### config.mk
export PLATFORM = asap7
export DESIGN_NAME = alu_issue_stage_flat
export DESIGN_NICKNAME = d
export VERILOG_FILES = /design/src/rtl/alu_pkg.sv /design/src/rtl/alu_issue_stage_if.sv /design/src/rtl/alu_res_fifo.sv /design/src/rtl/alu_issue_stage.sv /design/src/flat_wrapper.sv
export SDC_FILE = /design/constraint.sdc
export NUM_CORES = 1
export LEC_CHECK = 0
export ABC_AREA = 1
export BUFFER_PORTS_ARGS = -buffer_cell BUFx2_ASAP7_75t_R
export CORE_ASPECT_RATIO = 1.4
export CORE_MARGIN = 1.2
export CORE_UTILIZATION = 50
export CORNER = BC
export DETAILED_ROUTE_END_ITERATION = 8
export PLACE_DENSITY = 0.75
export SYNTH_ARGS = -nofsm -noshare
export SYNTH_HDL_FRONTEND = slang
export SYNTH_HIERARCHICAL = 1
export SYNTH_MINIMUM_KEEP_SIZE = 0
export SYNTH_SLANG_ARGS = --single-unit
### constraint.sdc
# times in ps, capacitances in fF
create_clock -name clk -period 208 [get_ports clk]
set_input_delay 41.6 -clock clk [delete_from_list [all_inputs] [get_ports clk]]
set_output_delay 41.6 -clock clk [all_outputs]
set_load 1 [all_outputs]
### src/rtl/alu_pkg.sv
// rtl/alu_pkg.sv - shared opcodes, flag indices and FIFO count states for the ALU issue stage
package alu_pkg;

  localparam logic [1:0] OP_ADD = 2'b00;
  localparam logic [1:0] OP_SUB = 2'b01;
  localparam logic [1:0] OP_AND = 2'b10;
  localparam logic [1:0] OP_OR  = 2'b11;

  localparam int FLAG_Z = 0;
  localparam int FLAG_N = 1;
  localparam int FLAG_C = 2;
  localparam int FLAG_V = 3;

  localparam int FIFO_DEPTH = 2;

  typedef enum logic [1:0] {
    CNT_EMPTY = 2'd0,
    CNT_ONE   = 2'd1,
    CNT_FULL  = 2'd2
  } fifo_cnt_e;

endpackage

### src/rtl/alu_issue_stage_if.sv
// rtl/alu_issue_stage_if.sv - command, ALU-side and result signals of the issue stage
interface alu_issue_stage_if #(
  parameter int W = 4
);
  logic         cmd_valid;
  logic         cmd_ready;
  logic [1:0]   cmd_opcode;
  logic [W-1:0] cmd_a;
  logic [W-1:0] cmd_b;
  logic         cmd_cin;
  logic         cmd_use_acc;
  logic [W-1:0] alu_a;
  logic [W-1:0] alu_b;
  logic [1:0]   alu_opcode;
  logic         alu_cin;
  logic [W-1:0] alu_result;
  logic         alu_cout;
  logic         res_valid;
  logic         res_ready;
  logic [W-1:0] res_data;
  logic [3:0]   res_flags;
  logic [W-1:0] acc;

  modport slave (
    input  cmd_valid, cmd_opcode, cmd_a, cmd_b, cmd_cin, cmd_use_acc,
    output cmd_ready,
    output alu_a, alu_b, alu_opcode, alu_cin,
    input  alu_result, alu_cout,
    output res_valid, res_data, res_flags, acc,
    input  res_ready
  );

  modport master (
    output cmd_valid, cmd_opcode, cmd_a, cmd_b, cmd_cin, cmd_use_acc,
    input  cmd_ready,
    input  alu_a, alu_b, alu_opcode, alu_cin,
    output alu_result, alu_cout,
    input  res_valid, res_data, res_flags, acc,
    output res_ready
  );
endinterface

### src/rtl/alu_res_fifo.sv
// rtl/alu_res_fifo.sv - two-entry in-order result FIFO; entry 0 is always the head
module alu_res_fifo
  import alu_pkg::*;
#(
  parameter int P = 8
) (
  input  logic         clk,
  input  logic         rst_n,
  input  logic         push_i,
  input  logic [P-1:0] push_data_i,
  input  logic         pop_i,
  output fifo_cnt_e    count_o,
  output logic [P-1:0] head_o
);

  fifo_cnt_e    cnt_q;
  logic [P-1:0] e0_q;
  logic [P-1:0] e1_q;
  logic         pop;
  logic         push;

  assign pop     = pop_i && (cnt_q != CNT_EMPTY);
  assign push    = push_i && ((cnt_q != CNT_FULL) || pop);
  assign count_o = cnt_q;
  assign head_o  = e0_q;

  always_ff @(posedge clk or negedge rst_n) begin
    if (!rst_n) begin
      cnt_q <= CNT_EMPTY;
      e0_q  <= '0;
      e1_q  <= '0;
    end else begin
      unique case (cnt_q)
        CNT_EMPTY: if (push) begin
          e0_q  <= push_data_i;
          cnt_q <= CNT_ONE;
        end
        CNT_ONE: begin
          if (push && pop) begin
            e0_q <= push_data_i;
          end else if (push) begin
            e1_q  <= push_data_i;
            cnt_q <= CNT_FULL;
          end else if (pop) begin
            cnt_q <= CNT_EMPTY;
          end
        end
        CNT_FULL: if (pop) begin
          // shift the second entry into the head slot
          e0_q <= e1_q;
          if (push) e1_q <= push_data_i;
          else      cnt_q <= CNT_ONE;
        end
        default: cnt_q <= CNT_EMPTY;
      endcase
    end
  end

endmodule

### src/rtl/alu_issue_stage.sv
// rtl/alu_issue_stage.sv - registers ALU operands, derives flags from the ALU outputs
// and buffers results with backpressure; accumulator forwarded from the in-flight op.
module alu_issue_stage
  import alu_pkg::*;
#(
  parameter int W = 4
) (
  input  logic              clk,
  input  logic              rst_n,
  alu_issue_stage_if.slave  bus
);

  logic         iss_valid_q, iss_valid_d;
  logic [W-1:0] iss_a_q, iss_a_d;
  logic [W-1:0] iss_b_q, iss_b_d;
  logic [1:0]   iss_op_q, iss_op_d;
  logic         iss_cin_q, iss_cin_d;
  logic [W-1:0] acc_q, acc_d;

  fifo_cnt_e    fifo_cnt;
  logic [W+3:0] fifo_head;
  logic [3:0]   flags;
  logic         pop, iss_move, accept;

  assign pop           = bus.res_valid && bus.res_ready;
  assign iss_move      = iss_valid_q && ((fifo_cnt != CNT_FULL) || pop);
  assign bus.cmd_ready = !iss_valid_q || iss_move;
  assign accept        = bus.cmd_valid && bus.cmd_ready;

  assign bus.alu_a      = iss_a_q;
  assign bus.alu_b      = iss_b_q;
  assign bus.alu_opcode = iss_op_q;
  assign bus.alu_cin    = iss_cin_q;
  assign bus.acc        = acc_q;

  always_comb begin
    iss_valid_d = iss_valid_q;
    iss_a_d     = iss_a_q;
    iss_b_d     = iss_b_q;
    iss_op_d    = iss_op_q;
    iss_cin_d   = iss_cin_q;
    acc_d       = iss_move ? bus.alu_result : acc_q;
    if (accept) begin
      iss_valid_d = 1'b1;
      // a dependent command accepted alongside a move must see the fresh result
      iss_a_d     = bus.cmd_use_acc ? acc_d : bus.cmd_a;
      iss_b_d     = bus.cmd_b;
      iss_op_d    = bus.cmd_opcode;
      iss_cin_d   = (bus.cmd_opcode == OP_ADD) ? bus.cmd_cin : 1'b0;
    end else if (iss_move) begin
      iss_valid_d = 1'b0;
    end
  end

  always_comb begin
    flags         = '0;
    flags[FLAG_Z] = (bus.alu_result == '0);
    flags[FLAG_N] = bus.alu_result[W-1];
    unique case (iss_op_q)
      OP_ADD: begin
        flags[FLAG_C] = bus.alu_cout;
        flags[FLAG_V] = (iss_a_q[W-1] == iss_b_q[W-1]) && (bus.alu_result[W-1] != iss_a_q[W-1]);
      end
      OP_SUB: begin
        flags[FLAG_C] = bus.alu_cout;
        flags[FLAG_V] = (iss_a_q[W-1] != iss_b_q[W-1]) && (bus.alu_result[W-1] != iss_a_q[W-1]);
      end
      default: ;
    endcase
  end

  always_ff @(posedge clk or negedge rst_n) begin
    if (!rst_n) begin
      iss_valid_q <= 1'b0;
      iss_a_q     <= '0;
      iss_b_q     <= '0;
      iss_op_q    <= '0;
      iss_cin_q   <= 1'b0;
      acc_q       <= '0;
    end else begin
      iss_valid_q <= iss_valid_d;
      iss_a_q     <= iss_a_d;
      iss_b_q     <= iss_b_d;
      iss_op_q    <= iss_op_d;
      iss_cin_q   <= iss_cin_d;
      acc_q       <= acc_d;
    end
  end

  alu_res_fifo #(.P(W + 4)) u_fifo (
    .clk         (clk),
    .rst_n       (rst_n),
    .push_i      (iss_move),
    .push_data_i ({flags, bus.alu_result}),
    .pop_i       (pop),
    .count_o     (fifo_cnt),
    .head_o      (fifo_head)
  );

  assign bus.res_valid = (fifo_cnt != CNT_EMPTY);
  assign bus.res_data  = fifo_head[W-1:0];
  assign bus.res_flags = fifo_head[W+3:W];

endmodule

### src/flat_wrapper.sv
// flat-port wrapper written by rule: the top's interface ports become plain ports
module alu_issue_stage_flat import alu_pkg::*;
#(
  parameter int W = 4
)
  (clk, rst_n, bus_cmd_valid, bus_cmd_opcode, bus_cmd_a, bus_cmd_b, bus_cmd_cin, bus_cmd_use_acc, bus_cmd_ready, bus_alu_a, bus_alu_b, bus_alu_opcode, bus_alu_cin, bus_alu_result, bus_alu_cout, bus_res_valid, bus_res_data, bus_res_flags, bus_acc, bus_res_ready);
  alu_issue_stage_if #(.W(W)) bus_i ();
  input  logic clk;
  input  logic rst_n;
  input wire logic [$bits(bus_i.cmd_valid)-1:0] bus_cmd_valid;
  input wire logic [$bits(bus_i.cmd_opcode)-1:0] bus_cmd_opcode;
  input wire logic [$bits(bus_i.cmd_a)-1:0] bus_cmd_a;
  input wire logic [$bits(bus_i.cmd_b)-1:0] bus_cmd_b;
  input wire logic [$bits(bus_i.cmd_cin)-1:0] bus_cmd_cin;
  input wire logic [$bits(bus_i.cmd_use_acc)-1:0] bus_cmd_use_acc;
  output wire logic [$bits(bus_i.cmd_ready)-1:0] bus_cmd_ready;
  output wire logic [$bits(bus_i.alu_a)-1:0] bus_alu_a;
  output wire logic [$bits(bus_i.alu_b)-1:0] bus_alu_b;
  output wire logic [$bits(bus_i.alu_opcode)-1:0] bus_alu_opcode;
  output wire logic [$bits(bus_i.alu_cin)-1:0] bus_alu_cin;
  input wire logic [$bits(bus_i.alu_result)-1:0] bus_alu_result;
  input wire logic [$bits(bus_i.alu_cout)-1:0] bus_alu_cout;
  output wire logic [$bits(bus_i.res_valid)-1:0] bus_res_valid;
  output wire logic [$bits(bus_i.res_data)-1:0] bus_res_data;
  output wire logic [$bits(bus_i.res_flags)-1:0] bus_res_flags;
  output wire logic [$bits(bus_i.acc)-1:0] bus_acc;
  input wire logic [$bits(bus_i.res_ready)-1:0] bus_res_ready;
  assign bus_i.cmd_valid = bus_cmd_valid;
  assign bus_i.cmd_opcode = bus_cmd_opcode;
  assign bus_i.cmd_a = bus_cmd_a;
  assign bus_i.cmd_b = bus_cmd_b;
  assign bus_i.cmd_cin = bus_cmd_cin;
  assign bus_i.cmd_use_acc = bus_cmd_use_acc;
  assign bus_cmd_ready = bus_i.cmd_ready;
  assign bus_alu_a = bus_i.alu_a;
  assign bus_alu_b = bus_i.alu_b;
  assign bus_alu_opcode = bus_i.alu_opcode;
  assign bus_alu_cin = bus_i.alu_cin;
  assign bus_i.alu_result = bus_alu_result;
  assign bus_i.alu_cout = bus_alu_cout;
  assign bus_res_valid = bus_i.res_valid;
  assign bus_res_data = bus_i.res_data;
  assign bus_res_flags = bus_i.res_flags;
  assign bus_acc = bus_i.acc;
  assign bus_i.res_ready = bus_res_ready;
  alu_issue_stage #(.W(W)) u_core (.clk(clk), .rst_n(rst_n), .bus(bus_i));
endmodule
==> results.tsv, run 1 <==
stage	metric	value	unit
detailed_routing	routed vias	2065	
clocking	root buf cell	BUFx2	
pwr	Peak VDD IR	7.37	mV
yosys	Seq cells post-synth	34	
setup_path	CP Data Arrival Time	155	ps
timing	Clock Skew	2.62	ps
floorplan	initial core utilization	0.527	
yosys	Seq/Total Area, Yosys	0.420	
yosys	post-synthesis instance total	228	
detailed_routing	drt pass-1 iters	3	
timing	final period utilization	0.946	
grt	vias in the first global route	2127	
clocking	clk buf depth	2	
setup_path	Critical Path End Type	output port	
grt	gr busiest metal	M3	
detailed_routing	Residual DRC	0	
grt	pin count of the biggest net entering global routing	35	
grt	M4 Usage GRT	0.0313	
setup_path	reg2reg path depth	9	
floorplan	area of the die	105	um^2
yosys	YS warnings	34	
timing	final hold violations	0	
detailed_routing	Antenna Nets Post-Route	0	
min_path	Hold Path Class	in -> reg	
run_status	status	finished, final reports clean	
timing	Rel. slew slack	0.652	
cells_and_area	register area	12.9	um^2
pwr	Power Density	29200	mW/mm^2
cells_and_area	Core Util, Final	0.660	
cells_and_area	share of layout cells above drive strength 1	0.273	
timing	Period minus WS final	197	ps
grt	global-route wire length before repair	893	um
cells_and_area	fillcell total	343	
floorplan	core area	58.2	um^2
pwr	final total power	0.00112	W
clocking	CTS HTree Levels	2	
floorplan	row count	33	
detailed_routing	drt total wl	517	um
clocking	Worst-Skew Late Latency	37	ps
setup_path	CP startpoint kind	flop	
timing	hold slack final	14.2	ps
detailed_routing	wire per inst	1.34	um
clocking	TritonCTS clock tree	built	
cells_and_area	non-filler cells, final	385	
placed_design	DP Cell Count	373	
setup_path	Worst EP required	166	ps
min_path	Hold Path Depth	2	
grt	grt M3 use	0.143	
floorplan	die height	11.7	um
yosys	Syn Std Cell Area	30.7	um^2
placed_design	I/O Buffers	45	
floorplan	I/O pins	46	
cells_and_area	area of the multi-input gates	14.6	um^2
cells_and_area	# diodes	0	
timing	unrepaired setup endpoints after global routing	false	
pwr	Pleak	17.4	nW
detailed_routing	routed vias/inst	5.36	
setup_path	Crit Path Category	reg -> out	
cells_and_area	layout overhead on the synthesized area	25.2	%
grt	GRT M2 Usage	0.120	
timing	final setup fails	0	
timing	Worst Tran Pin Value	111	ps
clocking	TritonCTS buffer count	5	
timing	Fmax	5080	MHz
placed_design	dpl hpwl	432	um
floorplan	Die W	9.02	um
grt	GRT Total Usage	0.0651	
detailed_routing	drt first-iter violations	43	
clocking	Clock Sinks	34	
yosys	Netlist cell types	24	
clocking	clk slew on worst S/H paths	22	ps
setup_path	Critical Path Fanout Max	4	
cells_and_area	Final nets	340	
flow_run	Max-cap violations	0	
yosys	Avg Cell Area, Syn	0.135	um^2
timing	count of pins over their slew limit	0	
placed_design	placer's final routability congestion estimate	0.501	
grt	grt total ovfl	0	
-- per-stage QoR --
stage | setup TNS (ps) | area (um^2) | setup slack, ps
4_1_cts | 0 | 38.2 | 6.58
3_3_place_gp | 0 | 37.4 | 19.0
3_5_place_dp | 0 | 37.4 | 17.0
2_1_floorplan | -114 | 32.4 | -14.3
5_1_grt | 0 | 38.4 | 2.43
6_report | 0 | 38.4 | 11.3
-- Yosys cell counts --
| master | number | area, um^2 |
|---|---|---|
| DFFASRHQNx1 | 34 | 12.9 |
| NOR3x2 | 1 | 0.292 |
| BUFx4f | 1 | 0.117 |
| BUFx3 | 2 | 0.175 |
| BUFx2 | 1 | 0.0729 |
| AND2x2 | 8 | 0.700 |
| INVx4 | 1 | 0.0875 |
| AOI21x1 | 8 | 0.933 |
| OAI21x1 | 50 | 5.83 |
| AND4x1 | 1 | 0.102 |
| TIEHIx1 | 2 | 0.0875 |
| NAND2x1 | 25 | 2.19 |
| AO21x1 | 11 | 0.962 |
| XOR2x2 | 1 | 0.160 |
| INVx1 | 50 | 2.19 |
| NOR2x1 | 9 | 0.787 |
| OR2x2 | 1 | 0.0875 |
| NAND3x2 | 1 | 0.292 |
| NAND2x2 | 3 | 0.437 |
| NAND3x1 | 9 | 1.44 |
| AND3x1 | 2 | 0.175 |
| INVx2 | 3 | 0.175 |
| BUFx6f | 3 | 0.437 |
| INVx3 | 1 | 0.0729 |
-- routing by layer --
| layer | share of wire | wire length [um] |
|---|---|---|
| M2 | 0.35 | 180 |
| M3 | 0.52 | 271 |
| M4 | 0.091 | 47 |
| M5 | 0.033 | 17 |
| M6 | 0 | 0 |
| M7 | 0 | 0 |
-- registers in the layout, indices dropped and copies added (netlist names) --
name / cells
u_core/bus.acc: 4
u_core/bus.alu_a: 4
u_core/bus.alu_b: 4
u_core/bus.alu_cin: 1
u_core/bus.alu_opcode: 2
u_core/iss_valid_q: 1
u_core/u_fifo/count_o: 2
u_core/u_fifo/e1_q: 8
u_core/u_fifo/head_o: 8
-- area by class of cell --
class,count,share of cell area
Timing Repair Buffer,59,0.117
Clock buffer,7,0.0133
Tie cell,34,0.0387
Multi-Input combinational cell,130,0.379
Inverter,55,0.0664
Sequential cell,34,0.335
Tap cell,66,0.0501
-- repair_timing --
item,4_1_cts,5_1_grt
endpoints found under the setup margin,1,1
pin swaps,1,0
gates resized for setup,1,0
setup buffers,2,3
hold buffers,0,0
-- power by group --
part           total (W)  switching, W  internal [W]
Sequential      0.000378     0.0000499      0.000328
Clock           0.000123     0.0000782     0.0000447
Combinational   0.000623      0.000385      0.000238
-- worst paths after layout --
path,start,end,slack (ps)
min in group asynchronous,rst_n,u_core/u_fifo/head_o[6],21
max in group asynchronous,rst_n,u_core/bus.alu_a[1],164
worst min register to register,u_core/bus.alu_a[2],u_core/bus.alu_a[2],46
worst max-delay path,u_core/u_fifo/count_o[1],bus_cmd_ready,11
worst min-delay path,bus_cmd_b[1],u_core/bus.alu_b[1],14
worst max register to register,u_core/u_fifo/count_o[0],u_core/u_fifo/head_o[7],14
-- placed cells by master, fill, tap and decap left out, types with 3 or more instances in the layout --
cell,Yosys,routed
AND2x2,8,6
AO21x1,11,11
AOI21x1,8,8
BUFx2,1,52
BUFx3,2,14
DFFASRHQNx1,34,34
INVx1,50,50
INVx2,3,3
NAND2x1,25,25
NAND2x2,3,3
NAND3x1,9,9
NOR2x1,9,8
OAI21x1,50,50
TIEHIx1,2,34
-- worst max-delay path: stages, from the launching register on --
cell and delay, ps:
DFFASRHQNx1 48, INVx2 14, INVx4 9, NOR3x2 10, AND2x4 17, INVx1 5, BUFx2 13
-- logic make-up after synthesis --
group / after synthesis / synth area share
XOR/XNOR: 1 / 0.00523
AND/OR/NAND/NOR: 60 / 0.212
flip-flops: 34 / 0.420
other: 2 / 0.00285
buffers and inverters: 62 / 0.108
AO/OA/AOI/OAI: 69 / 0.252
No activity file was read; power rests on OpenSTA's default activity.
==> inputs of run 2 (changes only) <==
clock period = 163 ps   (was 208 ps; I/O delays follow)
==> run 2 against run 1 <==
The run now ends with negative setup slack unresolved. Die area is the same. Worst setup slack lost 51 ps. Non-clock buffer count grew 25. Worst hold slack lost 10 ps. Clock-buffer cell count grew 1. Critical path depth grew 2. Utilization grew 6.8 points. Total power grew 52%. Clock power grew 83%. Combinational power grew 60%.
==> results.tsv, run 2 (synthesis gave the netlist of run 1 again) <==
stage	metric	value	unit
cells_and_area	share of layout cells above drive strength 1	0.348	
timing	final hold violations	0	
setup_path	critical path, cell by cell	INVx2 > BUFx6f > INVx4 > BUFx6f > NOR3x2 > AND2x4 > INVx2 > BUFx3	
timing	count of pins over their slew limit	0	
placed_design	dpl hpwl	455	um
pwr	internal power	0.000986	W
pwr	switching share of power	0.421	
grt	global-route wire length before repair	986	um
pwr	Pleak	21.5	nW
run_status	failing checks	negative setup slack	
timing	unrepaired setup endpoints after global routing	true	
setup_path	Worst EP required	130	ps
setup_path	CP startpoint kind	flop	
placed_design	DP Cell Count	387	
setup_path	CP max stage delay	48	ps
placed_design	placer's final routability congestion estimate	0.515	
timing	final period utilization	1.24	
setup_path	delay-heaviest family, CP	buffers and inverters	
clocking	clk slew on worst S/H paths	24	ps
setup_path	Critical Path Fanout Max	2	
pwr	Net Sw Power	0.000717	W
pwr	sequential power share	0.284	
floorplan	initial core utilization	0.527	
clocking	Worst-Skew Late Latency	38	ps
floorplan	row count	33	
clocking	Clock Sinks	34	
detailed_routing	Residual DRC	0	
grt	pin count of the biggest net entering global routing	35	
timing	Rel. slew slack	0.657	
cells_and_area	commonest non-fill, non-tap cell in the layout	OAI21x1	
grt	GRT Total Usage	0.0732	
floorplan	die height	11.7	um
detailed_routing	drt first-iter violations	30	
placed_design	I/O Buffers	45	
detailed_routing	wire per inst	1.48	um
clocking	clk buf depth	2	
setup_path	Critical Path End Type	output port	
clocking	TritonCTS buffer count	5	
cells_and_area	layout overhead on the synthesized area	38.1	%
timing	Fmax	4930	MHz
pwr	Comb power frac	0.584	
cells_and_area	Final nets	365	
clocking	Hold-fix buffers, CTS	0	
pwr	Power Density	40200	mW/mm^2
clocking	CTS HTree Levels	2	
run_status	status	complete, but fails checks	
cells_and_area	commonest cells after routing, fill and taps aside	50 x OAI21x1, 49 x BUFx2, 49 x INVx1, 34 x DFFASRHQNx1, 34 x TIEHIx1	
setup_path	CP bufs+invs	6	
timing	hold slack final	3.87	ps
timing	Clock Skew	3.09	ps
clocking	root buf cell	BUFx2	
grt	grt total ovfl	0	
detailed_routing	drt pass-1 iters	4	
min_path	Hold Path Class	in -> reg	
timing	Period minus WS final	203	ps
timing	final setup fails	35	
floorplan	I/O pins	46	
cells_and_area	# diodes	0	
cells_and_area	Core Util, Final	0.728	
detailed_routing	drt total wl	607	um
setup_path	slowest stage cell on the critical path	DFFASRHQNx1	
pwr	final total power	0.00170	W
floorplan	area of the die	105	um^2
detailed_routing	routed vias	2254	
detailed_routing	Antenna Nets Post-Route	0	
detailed_routing	routed vias/inst	5.48	
floorplan	Die W	9.02	um
cells_and_area	non-filler cells, final	411	
grt	vias in the first global route	2181	
setup_path	Crit Path Category	reg -> out	
timing	Worst Tran Pin Value	110	ps
floorplan	core area	58.2	um^2
pwr	Peak VDD IR	7.70	mV
clocking	TritonCTS clock tree	built	
timing	setup ws final	-39.7	ps
pwr	clock power share	0.132	
flow_run	Max-cap violations	0	
setup_path	CP Data Arrival Time	170	ps
## run 2: cell count changes in the layout (fill, tap and decap cells not counted), sizes merged
cell	delta
BUF	+26
## run 2: final cells by class
type,count,area [um^2]
tap,66,1.92
clock buffer,8,0.846
tie,34,1.49
timing repair buffer,84,7.71
sequential,34,12.9
inverter,55,2.60
fill,313,15.8
multi-input combinational,130,14.9
## run 2: layer usage
layer | global-route usage | vias up | wire (um)
M3 | 0.165 | 106 | 335
M1 | - | 899 | -
M6 | 0 | 0 | 0
M2 | 0.131 | 1223 | 191
M5 | 0.0238 | 0 | 27
M4 | 0.0349 | 26 | 53
M7 | 0 | - | 0
## run 2: power groups by stage
stage               sequential [W]  clock (W)  combinational (W)
floorplan                 0.000483          0           0.000675
global placement          0.000490          0           0.000871
detailed placement        0.000492          0           0.000879
CTS                       0.000483   0.000226           0.000963
global route              0.000490   0.000237            0.00104
finish                    0.000484   0.000225           0.000995
## run 2: path summary, 6_finish.rpt
check	from	end	slack (ps)	cells past startpoint
min in group asynchronous	rst_n	u_core/bus.alu_b[1]	10	1
hold / removal	bus_cmd_b[2]	u_core/bus.alu_b[2]	4	2
max in group asynchronous	rst_n	u_core/u_fifo/head_o[1]	131	1
hold reg to reg	u_core/bus.alu_a[2]	u_core/bus.alu_a[2]	46	3
setup reg to reg	u_core/u_fifo/count_o[1]	u_core/bus.alu_a[3]	-37	11
setup / recovery	u_core/u_fifo/count_o[1]	bus_cmd_ready	-40	8
## run 2: per-stage QoR
stage | setup TNS [ps] | setup slack [ps] | area [um^2]
floorplan | -1162 | -59.2 | 32.5
global placement | -228 | -11.9 | 39.1
detailed placement | -279 | -13.1 | 39.1
CTS | -854 | -38.4 | 41.5
global route | -1216 | -45.4 | 42.4
finish | -1020 | -39.7 | 42.4
## run 2: timing repair
action / 4_1_cts / 5_1_grt
gates resized for setup: 22 / 7
hold endpoints to repair: 0 / 0
setup buffers: 7 / 6
pin swaps: 13 / 8
endpoints found under the setup margin: 35 / 36
cloned: 3 / 1
==> inputs of run 3 (changes only) <==
CTS_BUF_LIST = BUFx8_ASAP7_75t_R   (was default)
==> run 3 against run 2 <==
The run still ends with negative setup slack unresolved. Critical endpoint unchanged. Critical path type unchanged. Worst setup slack improved by 3.8 ps. Final cell count is 0.49% lower. Largest cell class unchanged. Global-route usage rose by 0.16 points. Register-to-register slack improved by 8 ps. Highest routed layer unchanged.
==> results.tsv, run 3 (synthesis gave the netlist of run 1 again) <==
stage	metric	value	unit
setup_path	CP bufs+invs	5	
placed_design	placer's final routability congestion estimate	0.515	
grt	grt total ovfl	0	
clocking	Hold-fix buffers, CTS	0	
grt	global-route wire length before repair	995	um
placed_design	worst slack, placed	-13.1	ps
min_path	worst hold endpoint	u_core/bus.alu_b[2]	
floorplan	Die W	9.02	um
clocking	clk buf depth	2	
setup_path	Crit Path Category	reg -> out	
cells_and_area	share of layout cells above drive strength 1	0.341	
flow_run	Max-cap violations	0	
setup_path	CP startpoint kind	flop	
timing	unrepaired setup endpoints after global routing	true	
placed_design	dpl hpwl	455	um
cells_and_area	Final nets	363	
grt	GRT Total Usage	0.0748	
detailed_routing	drt total wl	611	um
setup_path	CP most frequent cell	BUFx6f	
timing	setup ws final	-35.9	ps
timing	setup TNS	-849	ps
detailed_routing	Antenna Nets Post-Route	0	
timing	count of pins over their slew limit	0	
run_status	status	complete, but fails checks	
timing	Worst Tran Pin Value	112	ps
setup_path	reg2reg path depth	10	
grt	pin count of the biggest net entering global routing	35	
timing	hold slack final	8.48	ps
setup_path	delay-heaviest family, CP	flip-flops	
min_path	min-delay src	bus_cmd_b[2]	
timing	final hold violations	0	
setup_path	Critical Path End Type	output port	
floorplan	row count	33	
min_path	Hold Path Depth	2	
pwr	Power Density	41700	mW/mm^2
detailed_routing	routed vias/inst	5.47	
run_status	failing checks	negative setup slack	
detailed_routing	WL M3	337	um
timing	Clock Skew	1.49	ps
floorplan	initial core utilization	0.527	
pwr	Peak VDD IR	9.40	mV
detailed_routing	M2 wire length	191	um
setup_path	Critical Path Fanout Max	2	
floorplan	core area	58.2	um^2
setup_path	register-to-register setup slack	-29	ps
timing	Rel. slew slack	0.650	
detailed_routing	routed vias	2237	
clocking	root buf cell	BUFx8	
setup_path	Reg-to-Reg End	u_core/u_fifo/head_o[5]	
detailed_routing	M4 wire length	56	um
clocking	TritonCTS clock tree	built	
cells_and_area	# diodes	0	
setup_path	reg2reg start	u_core/u_fifo/count_o[0]	
detailed_routing	wire per inst	1.49	um
clocking	CTS HTree Levels	2	
timing	Fmax	5030	MHz
grt	vias in the first global route	2187	
setup_path	critical path, cell by cell	INVx5 > BUFx6f > BUFx6f > NOR3x2 > AND2x4 > INVx2 > BUFx3	
clocking	TritonCTS buffer count	5	
timing	final setup fails	35	
setup_path	Worst EP required	130	ps
clocking	Worst-Skew Late Latency	36	ps
timing	final period utilization	1.22	
setup_path	CP max stage delay	53	ps
detailed_routing	drt pass-1 iters	4	
floorplan	die height	11.7	um
timing	Period minus WS final	199	ps
pwr	Pleak	22.0	nW
floorplan	area of the die	105	um^2
placed_design	I/O Buffers	45	
setup_path	CP Data Arrival Time	166	ps
floorplan	I/O pins	46	
min_path	Hold Path Class	in -> reg	
detailed_routing	drt first-iter violations	41	
detailed_routing	Residual DRC	0	
clocking	Clock Sinks	34	
cells_and_area	layout overhead on the synthesized area	39.5	%
cells_and_area	commonest cells after routing, fill and taps aside	50 x INVx1, 50 x OAI21x1, 43 x BUFx2, 34 x DFFASRHQNx1, 34 x TIEHIx1	
clocking	clk slew on worst S/H paths	11	ps
setup_path	slowest stage cell on the critical path	DFFASRHQNx1	
## run 3: worst max path at each step
| stage | start | endpoint | slack [ps] | cells past startpoint |
|---|---|---|---|---|
| finish | u_core/u_fifo/count_o[0] | bus_cmd_ready | -36 | 7 |
| detailed placement | u_core/u_fifo/count_o[0] | u_core/u_fifo/head_o[3] | -13 | 9 |
| floorplan | u_core/u_fifo/count_o[0] | u_core/u_fifo/head_o[0] | -59 | 10 |
| global route | u_core/u_fifo/count_o[0] | bus_cmd_ready | -41 | 7 |
| global placement | u_core/u_fifo/count_o[0] | u_core/u_fifo/head_o[7] | -12 | 9 |
| CTS | u_core/u_fifo/count_o[1] | bus_cmd_ready | -33 | 8 |
## run 3: per-stage QoR
step,cells,instance area [um^2],utilization,total power (W)
after floorplan,260,32.5,-,0.00116
after global placement,387,39.1,0.672,0.00136
after detailed placement,387,39.1,0.672,0.00137
after CTS,405,41.8,0.719,0.00172
after global routing,409,42.8,0.735,0.00185
final,409,42.8,0.735,0.00179
## run 3: area by class of cell
class | instances | area (um^2)
clock buffers | 6 | 1.05
clock inverters | 2 | 0.102
fillers | 295 | 15.4
inverters | 55 | 2.60
multi-input cells | 130 | 15.0
flip-flops and latches | 34 | 12.9
well taps | 66 | 1.92
tie cells | 34 | 1.49
repair buffers | 82 | 7.77
## run 3: worst register-to-register path: cells and delay by family (launching register included)
kind | cells | stage delay, ps
AND/OR/NAND/NOR | 6 | 79
flip-flops | 1 | 53
buffers and inverters | 3 | 34
AO/OA/AOI/OAI | 1 | 12
## run 3: metal layers
layer,vias to the layer above,share of wire,track usage
M1,894,-,-
M2,1211,0.31,0.133
M3,108,0.55,0.169
M4,24,0.092,0.0349
M5,0,0.043,0.0254
M6,0,0,0
M7,-,0,0
## run 3: power breakdown
part           switching, W  internal (W)  total, W
clock network      0.000113      0.000169  0.000283
logic              0.000557      0.000460   0.00102
registers         0.0000643      0.000422  0.000486
total              0.000734       0.00105   0.00179
## run 3: timing repair
action,in CTS,in global routing
resized for setup,23,12
setup buffers,6,5
cloned,4,0
pin swaps,16,17
endpoints found under the setup margin,34,35
